**config.mk**
```make
export PLATFORM = asap7
export DESIGN_NAME = vid_timing_gen
export DESIGN_NICKNAME = d
export VERILOG_FILES = /design/src/rtl/vid_timing_pkg.sv /design/src/rtl/vid_span_cnt.sv /design/src/rtl/vid_timing_gen.sv
export SDC_FILE = /design/constraint.sdc
export NUM_CORES = 1
export LEC_CHECK = 0
export ABC_CLOCK_PERIOD_IN_PS = 625
export BUFFER_PORTS_ARGS = -buffer_cell BUFx2_ASAP7_75t_R
export CORE_ASPECT_RATIO = 1.1
export CORE_MARGIN = 2
export CORE_UTILIZATION = 53
export CORNER = BC
export DETAILED_ROUTE_END_ITERATION = 8
export PLACE_DENSITY_LB_ADDON = 0.25
export SLEW_MARGIN = 5
export SYNTH_ARGS = -nofsm -noshare
export SYNTH_HDL_FRONTEND = slang
export SYNTH_HIERARCHICAL = 1
export SYNTH_MINIMUM_KEEP_SIZE = 0
export SYNTH_SLANG_ARGS = --single-unit
```
**constraint.sdc**
```tcl
# times in ps, capacitances in fF
create_clock -name pix_clk -period 625 [get_ports pix_clk]
set_input_delay 62.5 -clock pix_clk [delete_from_list [all_inputs] [get_ports pix_clk]]
set_output_delay 62.5 -clock pix_clk [all_outputs]
set_load 1 [all_outputs]
```
**src/rtl/vid_timing_pkg.sv**
```systemverilog
// Shared video timing definitions: standard raster constants, generator state
// encoding and total-span helpers.
package vid_timing_pkg;

    typedef enum logic [1:0] {
        IDLE,
        RUN,
        STOP
    } vt_state_t;

    // 1280x720p60
    localparam int P720_H_ACTIVE      = 1280;
    localparam int P720_H_SYNC        = 40;
    localparam int P720_H_BACK_PORCH  = 220;
    localparam int P720_H_FRONT_PORCH = 110;
    localparam int P720_V_ACTIVE      = 720;
    localparam int P720_V_SYNC        = 5;
    localparam int P720_V_BACK_PORCH  = 20;
    localparam int P720_V_FRONT_PORCH = 5;

    // 1920x1080p60
    localparam int P1080_H_ACTIVE      = 1920;
    localparam int P1080_H_SYNC        = 44;
    localparam int P1080_H_BACK_PORCH  = 148;
    localparam int P1080_H_FRONT_PORCH = 88;
    localparam int P1080_V_ACTIVE      = 1080;
    localparam int P1080_V_SYNC        = 5;
    localparam int P1080_V_BACK_PORCH  = 36;
    localparam int P1080_V_FRONT_PORCH = 4;

    function automatic int h_total(input int sync, input int bp, input int act, input int fp);
        return sync + bp + act + fp;
    endfunction

    function automatic int v_total(input int sync, input int bp, input int act, input int fp);
        return sync + bp + act + fp;
    endfunction

endpackage

```
**src/rtl/vid_span_cnt.sv**
```systemverilog
// Wrap-around span counter: counts 0..TOTAL-1 while inc is high, flags the
// terminal count, and is forced to zero by clr.
module vid_span_cnt #(
    parameter int CNT_W = 12,
    parameter int TOTAL = 14
) (
    input  logic             clk,
    input  logic             rst,
    input  logic             clr,
    input  logic             inc,
    output logic [CNT_W-1:0] cnt,
    output logic             tc
);

    localparam logic [CNT_W-1:0] LAST = CNT_W'(TOTAL - 1);

    assign tc = (cnt == LAST);

    always_ff @(posedge clk or posedge rst) begin
        if (rst) begin
            cnt <= '0;
        end else if (clr) begin
            cnt <= '0;
        end else if (inc) begin
            cnt <= tc ? '0 : cnt + CNT_W'(1);
        end
    end

endmodule

```
**src/rtl/vid_timing_gen.sv**
```systemverilog
// Free-running raster timing generator producing hsync/vsync/de/sof with
// frame-aligned start and graceful stop.
module vid_timing_gen
    import vid_timing_pkg::*;
#(
    parameter int H_ACTIVE      = 1280,
    parameter int H_SYNC        = 40,
    parameter int H_BACK_PORCH  = 220,
    parameter int H_FRONT_PORCH = 110,
    parameter int V_ACTIVE      = 720,
    parameter int V_SYNC        = 5,
    parameter int V_BACK_PORCH  = 20,
    parameter int V_FRONT_PORCH = 5,
    parameter bit HS_POL        = 1'b1,
    parameter bit VS_POL        = 1'b1,
    parameter int CNT_W         = 12
) (
    input  logic             pix_clk,
    input  logic             pix_rst,
    input  logic             en_i,
    output logic             hsync_o,
    output logic             vsync_o,
    output logic             de_o,
    output logic             sof_o,
    output logic [CNT_W-1:0] h_cnt_o,
    output logic [CNT_W-1:0] v_cnt_o,
    output logic             busy_o
);

    localparam int H_TOTAL = h_total(H_SYNC, H_BACK_PORCH, H_ACTIVE, H_FRONT_PORCH);
    localparam int V_TOTAL = v_total(V_SYNC, V_BACK_PORCH, V_ACTIVE, V_FRONT_PORCH);

    if (longint'(H_TOTAL) > (longint'(1) << CNT_W)) begin : g_h_total_chk
        $error("vid_timing_gen: H_TOTAL does not fit in CNT_W bits");
    end
    if (longint'(V_TOTAL) > (longint'(1) << CNT_W)) begin : g_v_total_chk
        $error("vid_timing_gen: V_TOTAL does not fit in CNT_W bits");
    end

    localparam logic [CNT_W-1:0] H_SYNC_C   = CNT_W'(H_SYNC);
    localparam logic [CNT_W-1:0] H_DE_START = CNT_W'(H_SYNC + H_BACK_PORCH);
    localparam logic [CNT_W-1:0] H_ACT_C    = CNT_W'(H_ACTIVE);
    localparam logic [CNT_W-1:0] V_SYNC_C   = CNT_W'(V_SYNC);
    localparam logic [CNT_W-1:0] V_DE_START = CNT_W'(V_SYNC + V_BACK_PORCH);
    localparam logic [CNT_W-1:0] V_ACT_C    = CNT_W'(V_ACTIVE);

    vt_state_t        state, state_nxt;
    logic             en_q;
    logic [CNT_W-1:0] h_cnt, v_cnt;
    logic             h_tc, v_tc;
    logic             running;
    logic             frame_end;
    logic [CNT_W-1:0] h_rel, v_rel;
    logic             hs_act, vs_act, de_act, sof_act;

    assign running   = (state != IDLE);
    assign frame_end = h_tc && v_tc;

    always_ff @(posedge pix_clk or posedge pix_rst) begin
        if (pix_rst) begin
            en_q  <= 1'b0;
            state <= IDLE;
        end else begin
            en_q  <= en_i;
            state <= state_nxt;
        end
    end

    // A stop request only takes effect at the last pixel of the frame.
    always_comb begin
        state_nxt = state;
        case (state)
            IDLE: if (en_q) state_nxt = RUN;
            RUN: begin
                if (!en_q) state_nxt = frame_end ? IDLE : STOP;
            end
            STOP: begin
                if (en_q)           state_nxt = RUN;
                else if (frame_end) state_nxt = IDLE;
            end
            default: state_nxt = IDLE;
        endcase
    end

    vid_span_cnt #(
        .CNT_W (CNT_W),
        .TOTAL (H_TOTAL)
    ) u_h_cnt (
        .clk (pix_clk),
        .rst (pix_rst),
        .clr (!running),
        .inc (running),
        .cnt (h_cnt),
        .tc  (h_tc)
    );

    vid_span_cnt #(
        .CNT_W (CNT_W),
        .TOTAL (V_TOTAL)
    ) u_v_cnt (
        .clk (pix_clk),
        .rst (pix_rst),
        .clr (!running),
        .inc (running && h_tc),
        .cnt (v_cnt),
        .tc  (v_tc)
    );

    // Offset-and-compare keeps the active window check valid even when the
    // window ends exactly at 2^CNT_W.
    always_comb begin
        h_rel   = h_cnt - H_DE_START;
        v_rel   = v_cnt - V_DE_START;
        hs_act  = running && (h_cnt < H_SYNC_C);
        vs_act  = running && (v_cnt < V_SYNC_C);
        de_act  = running && (h_rel < H_ACT_C) && (v_rel < V_ACT_C);
        sof_act = running && (h_cnt == '0) && (v_cnt == '0);
    end

    always_ff @(posedge pix_clk or posedge pix_rst) begin
        if (pix_rst) begin
            hsync_o <= ~HS_POL;
            vsync_o <= ~VS_POL;
            de_o    <= 1'b0;
            sof_o   <= 1'b0;
            h_cnt_o <= '0;
            v_cnt_o <= '0;
            busy_o  <= 1'b0;
        end else begin
            hsync_o <= hs_act ? HS_POL : ~HS_POL;
            vsync_o <= vs_act ? VS_POL : ~VS_POL;
            de_o    <= de_act;
            sof_o   <= sof_act;
            h_cnt_o <= h_cnt;
            v_cnt_o <= v_cnt;
            busy_o  <= running;
        end
    end

endmodule

```
; Word level (Yosys, flattened, before mapping)
; Index checks and enable logic that the tools add are counted.
[classes]
reduce_logical = 13
eq_ne = 8
addsub = 4
order_cmp = 4
n_mux = 13
[op_table]
columns = cell, n
row1 = 2-to-1 mux 12 bit, 5
row2 = "adder 12 x 1 -> 12 bit, second input constant", 2
row3 = zero test 12 bit, 2
row4 = "== test 12 x 10 -> 1 bit, second input constant", 1
row5 = "== test 12 x 11 -> 1 bit, second input constant", 1
row6 = "less-than comparator 12 x 10 -> 1 bit, second input constant", 1
row7 = "less-than comparator 12 x 11 -> 1 bit, second input constant", 1
row8 = "less-than comparator 12 x 3 -> 1 bit, second input constant", 1
row9 = "less-than comparator 12 x 6 -> 1 bit, second input constant", 1
row10 = "subtractor 12 x 5 -> 12 bit, second input constant", 1
row11 = "subtractor 12 x 9 -> 12 bit, second input constant", 1
row12 = 2-to-1 mux 2 bit, 5
row13 = logical AND 1 bit, 8
row14 = one-hot mux 2 bit (3 select lines), 1
row15 = "!= test 2 bit, second input constant", 2
row16 = "!= test 3 bit, second input constant", 1
row17 = AND reduction 3 bit, 1
row18 = "== test 2 x 1 -> 1 bit, second input constant", 1
row19 = "== test 2 bit, second input constant", 1
row20 = zero test 2 bit, 1
row21 = 2-to-1 mux 1 bit, 2
row22 = "!= test 2 x 1 -> 1 bit, second input constant", 1
row23 = nonzero test 2 bit, 1
[totals]
wordCells = 53
reg_bits = 56
output_inout_bits = 29

; Logic depth before layout (Yosys ltp)
; Gate-level depths: netlist (run 1).
[depth]
ltp_word = 5
ltp_mapped = 9
mapped_depth_nobuf = 8

; By module
; The synthesis (run 1) kept the hierarchy.
[modules_own_cells]
columns = module, area_each_um2, instances, cells_each
row1 = vid_timing_gen, 16.767, 1, 96
row2 = vid_span_cnt at u_v_cnt, 10.848, 1, 73
row3 = vid_span_cnt at u_h_cnt, 10.760, 1, 77

; Least setup slack after synthesis (run 1)
; OpenSTA, ideal clock, no wires.
[synth_timing]
kind = reg2reg
from = register u_h_cnt.cnt[0]
to = register u_v_cnt.cnt[10]
slack_ps = 376.3
required_time_ps = 610.1
path_stages_with_launch = 9
path_buffers = 0
t_arrival_ps = 233.9
period_less_slack_ps = 248.7
cell_sequence = DFFASRHQNx1 > INVx1 > AND5x1 > AND2x2 > AND2x2 > NOR2x1 > OR5x1 > OA21x2 > NOR2x2
[synth_via]
elab_chain_cells = 3
[synth_lines]
columns = item, line
row1 = start: declaration, vid_span_cnt.sv:11  ; output logic [CNT_W-1:0] cnt,
row2 = start signal: assignment, vid_span_cnt.sv:25  ; cnt <= tc ? '0 : cnt + CNT_W'(1);
row3 = == test 12 x 11 -> 1 bit, vid_span_cnt.sv:17  ; assign tc = (cnt == LAST);
row4 = net h_tc, vid_timing_gen.sv:50  ; logic h_tc, v_tc;
row5 = logical AND 1 bit, vid_timing_gen.sv:104  ; .inc (running && h_tc),
row6 = != test 2 x 1 -> 1 bit (no line), -
row7 = end signal: assignment, vid_span_cnt.sv:25
row8 = end: declaration, vid_span_cnt.sv:11
; The timed path passes the listed nets, and every way through them passes these cells.
; A chain may end at the register's enable or synchronous reset.

; Final worst setup path (run 1)
; Same ends and word-level chain as after synthesis.

==> metrics.csv, run 1 <==
stage;metric;value;unit
routing;wl_m4;60;um
cts;tritoncts;built;
routing;via_count;2319;
flow_run;cap_violations;0;
min_path;hp-class;input port to register;
grt;grt_util_all_layers;4.865;%
finish;postLayoutCoreUtil;64.85;%
finish;drive_above_1_share;25.07;%
cts;cts-resized-gates;0;
grt;overflow;0;
setup_path;end_kind;register;
cts;root_buffer;BUFx2;
routing;route.detailed.drc;0;
logic_synthesis;synth_top_cell_area_share;55.32;%
die;num_rows;32;
setup_path;critPathMaxStageDelay;61;ps
place;dpl_cell_area;44.45;um^2
die;dieArea;156.5;um^2
routing;ant_nets;0;
cts;cts_max_level;2;
place;dp_hpwl;480.8;um
die;design.core.area;69.52;um^2
timing;period_share;43.20;%
die;die_h;12.92;um
finish;fin_nets;337;
timing;rsz0062_at_grt;false;
cts;cts_buffer_depth;2;
cts;numCtsBuffers;5;
setup_path;cp.arrival;301;ps
setup_path;crit_fanout;10;
logic_synthesis;netlist_area;38.38;um^2
logic_synthesis;syn_inst;246;
finish;stdcell_area;45.08;um^2
setup_path;cp_cell_sequence;INVx1 -> AND5x1 -> AND2x2 -> AND2x2 -> NOR2x1 -> OR5x1 -> OA21x2 -> NOR2x2;
logic_synthesis;ys_types;30;
routing;vias_per_cell;5.812;
routing;drt-initial-drc-count;83;
timing;finalSetupViolCount;0;
timing;max_clock_freq;3704;MHz
cts;tritoncts_num_sinks;56;
setup_path;crit_slowest_cell;DFFASRHQNx1;
finish;syn_to_final_growth;17.48;%
cts;cts_setup_buffers;0;
power_and_ir_drop;powerDensity;4027;nW/um^2
place;place.port_buffers;31;
setup_path;cp_num_buf_inv;1;
outcome;status;complete, no violations;
setup_path;required;656;ps
finish;n_antenna_cell;0;
routing;wl_m3;292;um
timing;clock_skew;4.549;ps
timing;final.setup.tns;0;ps
setup_path;start_kind;register;
grt;grt_max_degree;33;
cts;insertion_delay;44;ps
timing;period_minus_slack;270.0;ps
routing;drt-total-wl;600;um
cts;cts.reportedPaths.clkPinSlew;37;ps
power_and_ir_drop;totalPowerFinal;0.1815;mW
die;ios;32;
timing;tightest_slew;187.4;ps
setup_path;crit_family;simple AND/OR/NAND/NOR gates;
timing;slew_headroom;41.45;%
routing;drtPass1Iterations;2;
logic_synthesis;syn_area_per_cell;0.1560;um^2
die;start_util;55.20;%
power_and_ir_drop;vdd_drop_max;0.001261;V
grt;grt_pass1_vias;2125;
power_and_ir_drop;p_leak;19.57;nW
finish;fillers;383;
timing;hold_slack;13.59;ps
logic_synthesis;yosysTopAreaCell;DFFASRHQNx1;
logic_synthesis;yosys_warnings;34;
logic_synthesis;yosysSeqAreaShare;55.32;%
routing;m2_length;232;um
timing;slew_viol_final;0;
timing;hold_viol;0;
logic_synthesis;yosys-top-cells-area;DFFASRHQNx1 55%, INVx1 7.2%, XNOR2x2 4.6%;
routing;avgRoutedWirePerCell;1.504;um
setup_path;path_class;register to register;
logic_synthesis;ys_ff_latch;56;
grt;grt_pass1_wl;1.012;mm
cts;ctsHoldBuffers;0;
die;chipWidth;12.11;um
place;routabilityCongestion;0.5716;
setup_path;crit_top_cell;AND2x2;
[final timing paths]
kind                       cells past startpoint                  startpoint  slack, ps                          end
max reg2reg                                    8  u_h_cnt/cnt[0]$_DFFE_PP0P_        355  u_v_cnt/cnt[10]$_DFFE_PP0P_
max in group asynchronous                      2                     pix_rst        529         h_cnt_o[4]$_DFF_PP0_
min                                            1                        en_i         14               en_q$_DFF_PP0_
max                                            8  u_h_cnt/cnt[0]$_DFFE_PP0P_        355  u_v_cnt/cnt[10]$_DFFE_PP0P_
min reg2reg                                    1  u_h_cnt/cnt[3]$_DFFE_PP0P_         42         h_cnt_o[3]$_DFF_PP0_
min in group asynchronous                      2                     pix_rst         31   u_h_cnt/cnt[5]$_DFFE_PP0P_
[cells in the mapped netlist, drive strengths merged]
library cell	count
AND2	9
AND3	5
AND4	3
AND5	3
AO21	6
AO221	1
AO31	2
AOI21	3
AOI211	1
BUF	3
DFFASRHQN	56
INV	63
NAND2	3
NOR2	18
NOR3	4
OA21	4
OA211	1
OAI21	7
OR2	5
OR3	13
OR4	13
OR5	5
TIEHI	3
XNOR2	15
[kinds of logic after synthesis]
| group | count (synthesis) | share of synthesized area [%] |
|---|---|---|
| compound gates | 25 | 7.827 |
| xor+xnor | 15 | 6.421 |
| buf+inv | 66 | 8.131 |
| flops | 56 | 55.32 |
| other cells | 3 | 0.3419 |
| simple gates | 81 | 21.96 |
[final cells by class]
cell class	instances	area [um^2]	area share, %
clock buffer	6	0.4374	0.9702
clock inverter	2	0.1895	0.4204
inverter	63	2.756	6.113
multi-input combinational	121	13.89	30.82
sequential	56	21.23	47.09
tap	64	1.866	4.140
tie	56	2.449	5.433
timing repair buffer	31	2.260	5.013
[report_power, final]
| group | total [mW] | leakage (nW) | switching, mW | internal [mW] |
|---|---|---|---|---|
| combinational | 0.0314 | 13.4 | 0.0198 | 0.0115 |
| sequential | 0.0911 | 5.73 | 0.00403 | 0.0870 |
| clock | 0.0591 | 0.408 | 0.0433 | 0.0158 |
[cell usage in the layout, fill, tap and decap left out, types with 5 or more instances in the layout]
master,count
AND2x2,9
XNOR2x2,11
NOR2x1,11
OR5x1,5
OAI21x1,7
DFFASRHQNx1,56
INVx1,63
OR2x2,5
OR4x1,11
AO21x1,6
BUFx2,37
NOR2x2,7
OR3x1,10
TIEHIx1,56
[metrics by stage]
step | cells | setup slack, ps
detailed placement | 391 | 362.8
floorplan | 299 | 376.3
global route | 399 | 346.5
CTS | 399 | 355.5
global placement | 391 | 366.8
finish | 399 | 355.0
[state kept, by name (all words and copies together), names as in the netlist]
signal / cells
busy_o: 1
de_o: 1
en_q: 1
h_cnt_o: 12
hsync_o: 1
sof_o: 1
state: 2
u_h_cnt/cnt: 12
u_v_cnt/cnt: 12
v_cnt_o: 12
vsync_o: 1
[metal layers]
layer	global-route usage [%]	vias up	share of wire, %
M1	-	891	-
M2	11.08	1280	39
M3	9.608	130	49
M4	1.508	18	10
M5	1.549	0	2.5
M6	0	0	0
M7	0	-	0
No activity file was read; power rests on OpenSTA's default activity.
==> run 2, diff against run 1 <==
Settings changed: ABC_CLOCK_PERIOD_IN_PS 625 to 260.
Clock period 625 ps to 260 ps, I/O delays scaled along.
==> run 2 against run 1 <==
Global-route usage is essentially flat; cell count grew 3.8%; worst setup slack lost 340 ps; sequential power grew 140%; total power grew to 2.6 times the previous value.
==> metrics.csv, run 2 (synthesis results as in run 1) <==
stage;metric;value;unit;change
outcome;status;complete, no violations;;
routing;drt-total-wl;600;um;unchanged
min_path;hp-class;input port to asynchronous set/reset pin;;
setup_path;path_class;register to register;;
setup_path;crit_fanout;10;;unchanged
cts;cts.reportedPaths.clkPinSlew;39;ps;+3 ps
flow_run;cap_violations;0;;unchanged
cts;tritoncts;built;;
finish;layout_commonest_cell;INVx1;;
finish;n_antenna_cell;0;;unchanged
place;dp_hpwl;480.7;um;about the same
place;routabilityCongestion;0.5794;;+1.4%
die;chipWidth;12.11;um;unchanged
timing;setup_ws;13.93;ps;-341.1 ps
timing;clock_skew;5.968;ps;+1.418 ps
timing;tightest_slew;183.6;ps;-3.803 ps
grt;grt_max_degree;33;;unchanged
grt;overflow;0;;unchanged
cts;cts_max_level;2;;unchanged
grt;grt_util_all_layers;4.903;%;+0.038 points
grt;grt_pass1_wl;1.025;mm;+1.3%
power_and_ir_drop;powerDensity;10140;nW/um^2;+150%
die;die_h;12.92;um;unchanged
timing;max_clock_freq;4064;MHz;+9.7%
power_and_ir_drop;vdd_drop_max;0.003661;V;+190%
die;dieArea;156.5;um^2;unchanged
power_and_ir_drop;p_leak;21.39;nW;+9.3%
timing;slew_viol_final;0;;unchanged
setup_path;end_kind;register;;
routing;ant_nets;0;;unchanged
finish;fin_nets;352;;+4.5%
place;dp_slack;15.05;ps;-347.7 ps
die;ios;32;;unchanged
cts;cts_buffer_depth;2;;unchanged
setup_path;required;291;ps;-366 ps
routing;drt-initial-drc-count;87;;+4.8%
cts;root_buffer;BUFx2;;
timing;final.setup.tns;0;ps;unchanged
setup_path;start_kind;register;;
timing;slew_headroom;42.64;%;+1.2 points
die;num_rows;32;;unchanged
finish;syn_to_final_growth;21.35;%;
routing;route.detailed.drc;0;;unchanged
timing;rsz0062_at_grt;false;;
finish;final_cell_mix;63 x INVx1, 56 x DFFASRHQNx1, 56 x TIEHIx1;;
place;place.port_buffers;31;;unchanged
die;design.core.area;69.52;um^2;unchanged
routing;drtPass1Iterations;4;;+2
die;start_util;55.20;%;unchanged
cts;numCtsBuffers;5;;unchanged
timing;finalSetupViolCount;0;;unchanged
routing;vias_per_cell;5.766;;-0.80%
routing;avgRoutedWirePerCell;1.449;um;-3.6%
timing;period_minus_slack;246.1;ps;-23.94 ps
timing;period_share;94.64;%;+51 points
routing;via_count;2387;;+2.9%
cts;tritoncts_num_sinks;56;;unchanged
setup_path;cp.arrival;277;ps;-25 ps
grt;grt_pass1_vias;2097;;-1.3%
finish;drive_above_1_share;28.57;%;+3.5 points
cts;insertion_delay;46;ps;about the same
timing;hold_viol;0;;unchanged
## run 2: critical path: stages (launching register included)
cell and delay, ps:
DFFASRHQNx1 57, NOR2x1 10, AND5x1 36, AND2x2 19
AND2x2 20, NOR2x2 17, OR5x1 43, XNOR2x1 22
NOR2x2 8
## run 2: power breakdown
| group | internal, mW | switching [mW] | total [mW] |
|---|---|---|---|
| Combinational | 0.0342 | 0.0534 | 0.0876 |
| Sequential | 0.209 | 0.00601 | 0.215 |
| Clock | 0.0606 | 0.109 | 0.169 |
## run 2: what timing repair did
item | in CTS | in global routing
setup endpoints to repair | 0 | 2
resized for setup | 0 | 1
setup buffers | 0 | 0
hold endpoints to repair | 25 | 1
hold buffers | 3 | 1
## run 2: final cells by class
type	count	area (um^2)
Clock buffer	6	0.5978
Clock inverter	2	0.2041
Fill cell	359	22.95
Inverter	63	2.756
Multi-Input combinational cell	121	13.95
Sequential cell	56	21.23
Tap cell	64	1.866
Tie cell	56	2.449
Timing Repair Buffer	46	3.514
## run 2: metal layers
layer	vias to the layer above	track usage, %	wire [um]
M2	1328	11.74	237
M5	0	1.497	15
M7	-	0	0
M4	17	1.231	60
M6	0	0	0
M1	920	-	-
M3	122	9.472	287
## run 2: per-stage QoR
step	cell area (um^2)	util, %	std cells	hold slack (ps)	power, mW
6_report	46.57	66.99	414	4.519	0.4723
3_5_place_dp	45.42	65.33	402	27.51	0.3079
4_1_cts	46.44	66.80	413	1.114	0.4732
5_1_grt	46.57	66.99	414	5.968	0.4872
2_1_floorplan	40.69	-	299	16.03	0.2842
3_3_place_gp	45.42	65.33	402	27.71	0.3071
## run 2: final timing paths
| path | cells after the start | end | from | slack (ps) |
|---|---|---|---|---|
| worst max-delay path | 8 | u_v_cnt/cnt[9]$_DFFE_PP0P_ | u_h_cnt/cnt[5]$_DFFE_PP0P_ | 14 |
| worst min-delay path | 3 | u_v_cnt/cnt[10]$_DFFE_PP0P_ | pix_rst | 5 |
| worst max register to register | 8 | u_v_cnt/cnt[9]$_DFFE_PP0P_ | u_h_cnt/cnt[5]$_DFFE_PP0P_ | 14 |
| worst min register to register | 1 | h_cnt_o[0]$_DFF_PP0_ | u_h_cnt/cnt[0]$_DFFE_PP0P_ | 36 |
| max in group asynchronous | 3 | v_cnt_o[7]$_DFF_PP0_ | pix_rst | 190 |
| min in group pix_clk | 4 | en_q$_DFF_PP0_ | en_i | 13 |
==> run 3, diff against run 2 <==
Settings changed: SYNTH_HIERARCHICAL 1 to not set, SYNTH_MINIMUM_KEEP_SIZE 0 to not set.
==> run 3 against run 2 <==
Clock skew down 1.1 ps; via count down 3.3%; global-route usage rose by 0.20 points; cell area decreased by 6.3%; highest routed layer unchanged; combinational power down 7.5%; synthesized cell count shrank 3.7%; maximum frequency is 11% higher; die area fell by 3.1%; largest cell class unchanged; total power hardly changed; worst setup slack better by 24 ps.
==> metrics.csv, run 3 <==
stage;metric;value;unit;change
setup_path;crit_family;simple AND/OR/NAND/NOR gates;;
timing;setup_ws;38.30;ps;+24.37 ps
finish;stdcell_area;43.64;um^2;-6.3%
flow_run;cap_violations;0;;unchanged
die;dieArea;151.7;um^2;-3.1%
timing;hold_viol;0;;unchanged
finish;postLayoutCoreUtil;66.59;%;-0.40 points
logic_synthesis;yosys_warnings;1;;-97%
power_and_ir_drop;power.switching;0.1548;mW;-8.0%
grt;use_m2;11.81;%;+0.062 points
finish;fin_nets;333;;-5.4%
timing;finalSetupViolCount;0;;unchanged
logic_synthesis;synth_top_flop_cell;DFFASRHQNx1;;
die;chipWidth;11.93;um;-1.5%
logic_synthesis;ys_ff_latch;56;;unchanged
finish;final_cell_mix;58 x INVx1, 56 x DFFASRHQNx1, 56 x TIEHIx1;;
timing;max_clock_freq;4511;MHz;+11%
die;die_h;12.72;um;-1.6%
routing;drtPass1Iterations;2;;-2
min_path;hp-class;input port to asynchronous set/reset pin;;
setup_path;cp.arrival;250;ps;-27 ps
cts;tritoncts;built;;
timing;final.setup.tns;0;ps;unchanged
routing;avgRoutedWirePerCell;1.529;um;+5.5%
grt;use_m3;10.28;%;+0.81 points
routing;via_count;2309;;-3.3%
setup_path;crit_slowest_cell;DFFASRHQNx1;;
grt;grt_pass1_wl;1.019;mm;-0.59%
cts;tritoncts_num_sinks;56;;unchanged
grt;use_m4;1.719;%;+0.49 points
cts;cts_max_level;2;;unchanged
routing;drt-initial-drc-count;96;;+10%
power_and_ir_drop;power_frac_clock;33.4;%;-2.5 points
die;num_rows;31;;-3.1%
cts;insertion_delay;44;ps;-2 ps
setup_path;start_kind;register;;
grt;busiest_layer;M2;;
cts;root_buffer;BUFx2;;
timing;tightest_slew;131.6;ps;-51.96 ps
timing;rsz0062_at_grt;false;;
grt;overflow;0;;unchanged
logic_synthesis;syn_area_per_cell;0.1546;um^2;-0.90%
logic_synthesis;syn_inst;237;;-3.7%
routing;drt-total-wl;601;um;+0.17%
power_and_ir_drop;p_int;0.3171;mW;+4.3%
logic_synthesis;ys_types;34;;+13%
logic_synthesis;synth_top_cell_area_share;57.94;%;+2.6 points
cts;cts_buffer_depth;2;;unchanged
power_and_ir_drop;combPwrFrac;17.2;%;-1.4 points
grt;grt_pass1_vias;2109;;+0.57%
place;dp_slack;46.40;ps;+31.35 ps
power_and_ir_drop;vdd_drop_max;0.003658;V;about the same
routing;ant_nets;0;;unchanged
logic_synthesis;synthArstFlopShare;100.0;%;unchanged
place;dp_hpwl;442.1;um;-8.0%
setup_path;end_kind;register;;
finish;syn_to_final_growth;19.10;%;
timing;period_share;85.27;%;-9.4 points
timing;slew_headroom;58.88;%;+16 points
logic_synthesis;yosysMostFrequentCell;INVx1;;
setup_path;critPathMaxStageDelay;63;ps;+5 ps
logic_synthesis;yosysTopAreaCell;DFFASRHQNx1;;
routing;vias_per_cell;5.875;;+1.9%
place;routabilityCongestion;0.5647;;-2.5%
logic_synthesis;yosys-top-cells-area;DFFASRHQNx1 58%, INVx1 6.9%, AND3x1 3.6%;;
timing;slew_viol_final;0;;unchanged
timing;clock_skew;4.917;ps;-1.051 ps
cts;cts_setup_buffers;0;;unchanged
power_and_ir_drop;seqPwrFrac;49.4;%;+3.8 points
place;dpl_cell_area;42.68;um^2;-6.0%
place;place.port_buffers;31;;unchanged
setup_path;required;288;ps;-2 ps
setup_path;path_class;register to register;;
power_and_ir_drop;powerDensity;10810;nW/um^2;+6.6%
outcome;status;complete, no violations;;
die;ios;32;;unchanged
grt;grt_util_all_layers;5.099;%;+0.20 points
finish;drive_above_1_share;27.79;%;-0.78 points
logic_synthesis;netlist_area;36.64;um^2;-4.5%
routing;route.detailed.drc;0;;unchanged
finish;layout_commonest_cell;INVx1;;
setup_path;crit_fanout;18;;+8
setup_path;cp_num_buf_inv;0;;unchanged
power_and_ir_drop;switching_share;32.80;%;-2.8 points
die;design.core.area;65.54;um^2;-5.7%
power_and_ir_drop;totalPowerFinal;0.4719;mW;about the same
cts;cts.reportedPaths.clkPinSlew;35;ps;-4 ps
cts;numCtsBuffers;5;;unchanged
setup_path;cp_cell_sequence;AND4x1 -> AND4x2 -> NAND2x1 -> OR4x2 -> AOI221x1;;
finish;n_antenna_cell;0;;unchanged
timing;period_minus_slack;221.7;ps;-24.37 ps
logic_synthesis;yosysSeqAreaShare;57.94;%;+2.6 points
logic_synthesis;synth_commonest_cells;58 x INVx1, 56 x DFFASRHQNx1, 15 x AND3x1;;
die;start_util;55.91;%;+0.71 points
grt;grt_max_degree;57;;+73%
power_and_ir_drop;p_leak;19.35;nW;-9.5%
## run 3: repair_timing
item,4_1_cts,5_1_grt
resized for setup,0,0
hold buffers,2,1
hold endpoints to repair,1,1
## run 3: stage by stage
stage | cells | hold slack [ps]
finish | 393 | 11.45
global route | 393 | 12.18
CTS | 392 | 1.309
detailed placement | 382 | 27.25
global placement | 382 | 27.06
floorplan | 292 | 16.03
## run 3: tightest hold or removal path, stage by stage
cell   delay, ps
BUFx2         10
INVx1          5
BUFx3         43
## run 3: layer usage
metal | vias to the layer above | wire [um]
M1 | 892 | -
M3 | 125 | 307
M4 | 21 | 57
M6 | 0 | 0
M7 | - | 0
M5 | 0 | 11
M2 | 1271 | 225
## run 3: area by class of cell
class | instances | area (um^2)
inverter | 58 | 2.537
sequential | 56 | 21.23
clock inverter | 1 | 0.07290
tie | 56 | 2.449
timing repair buffer | 38 | 2.829
tap | 62 | 1.808
fill | 351 | 21.90
clock buffer | 7 | 0.6707
multi-input combinational | 115 | 12.04
## run 3: cell families (layout without fill, tap and decap cells)
family / count (synthesis) / in the layout / synth area share [%]
buf+inv: 65 / 104 / 9.073
other cells: 1 / 56 / 0.1194
flops: 56 / 56 / 57.94
simple gates: 75 / 75 / 19.78
compound gates: 33 / 33 / 9.988
xor+xnor: 7 / 7 / 3.104
## run 3: worst paths after layout
kind,start,end,slack [ps],cells past startpoint
setup / recovery,u_h_cnt.cnt[8]$_DFF_PP0_,u_v_cnt.cnt[3]$_DFFE_PP0P_,38,5
hold / removal,pix_rst,v_cnt_o[11]$_DFF_PP0_,11,3
setup reg to reg,u_h_cnt.cnt[8]$_DFF_PP0_,u_v_cnt.cnt[3]$_DFFE_PP0P_,38,5
hold reg to reg,u_v_cnt.cnt[10]$_DFFE_PP0P_,v_cnt_o[10]$_DFF_PP0_,44,1
max in group asynchronous,pix_rst,u_h_cnt.cnt[9]$_DFF_PP0_,211,3
min in group pix_clk,en_i,en_q$_DFF_PP0_,14,4
## run 3: power by group through the flow
stage,Sequential [mW],Combinational [mW],Clock (mW)
CTS,0.233,0.0815,0.160
floorplan,0.237,0.0633,0
global placement,0.239,0.0800,0
detailed placement,0.240,0.0807,0
global route,0.235,0.0871,0.170
finish,0.233,0.0810,0.158
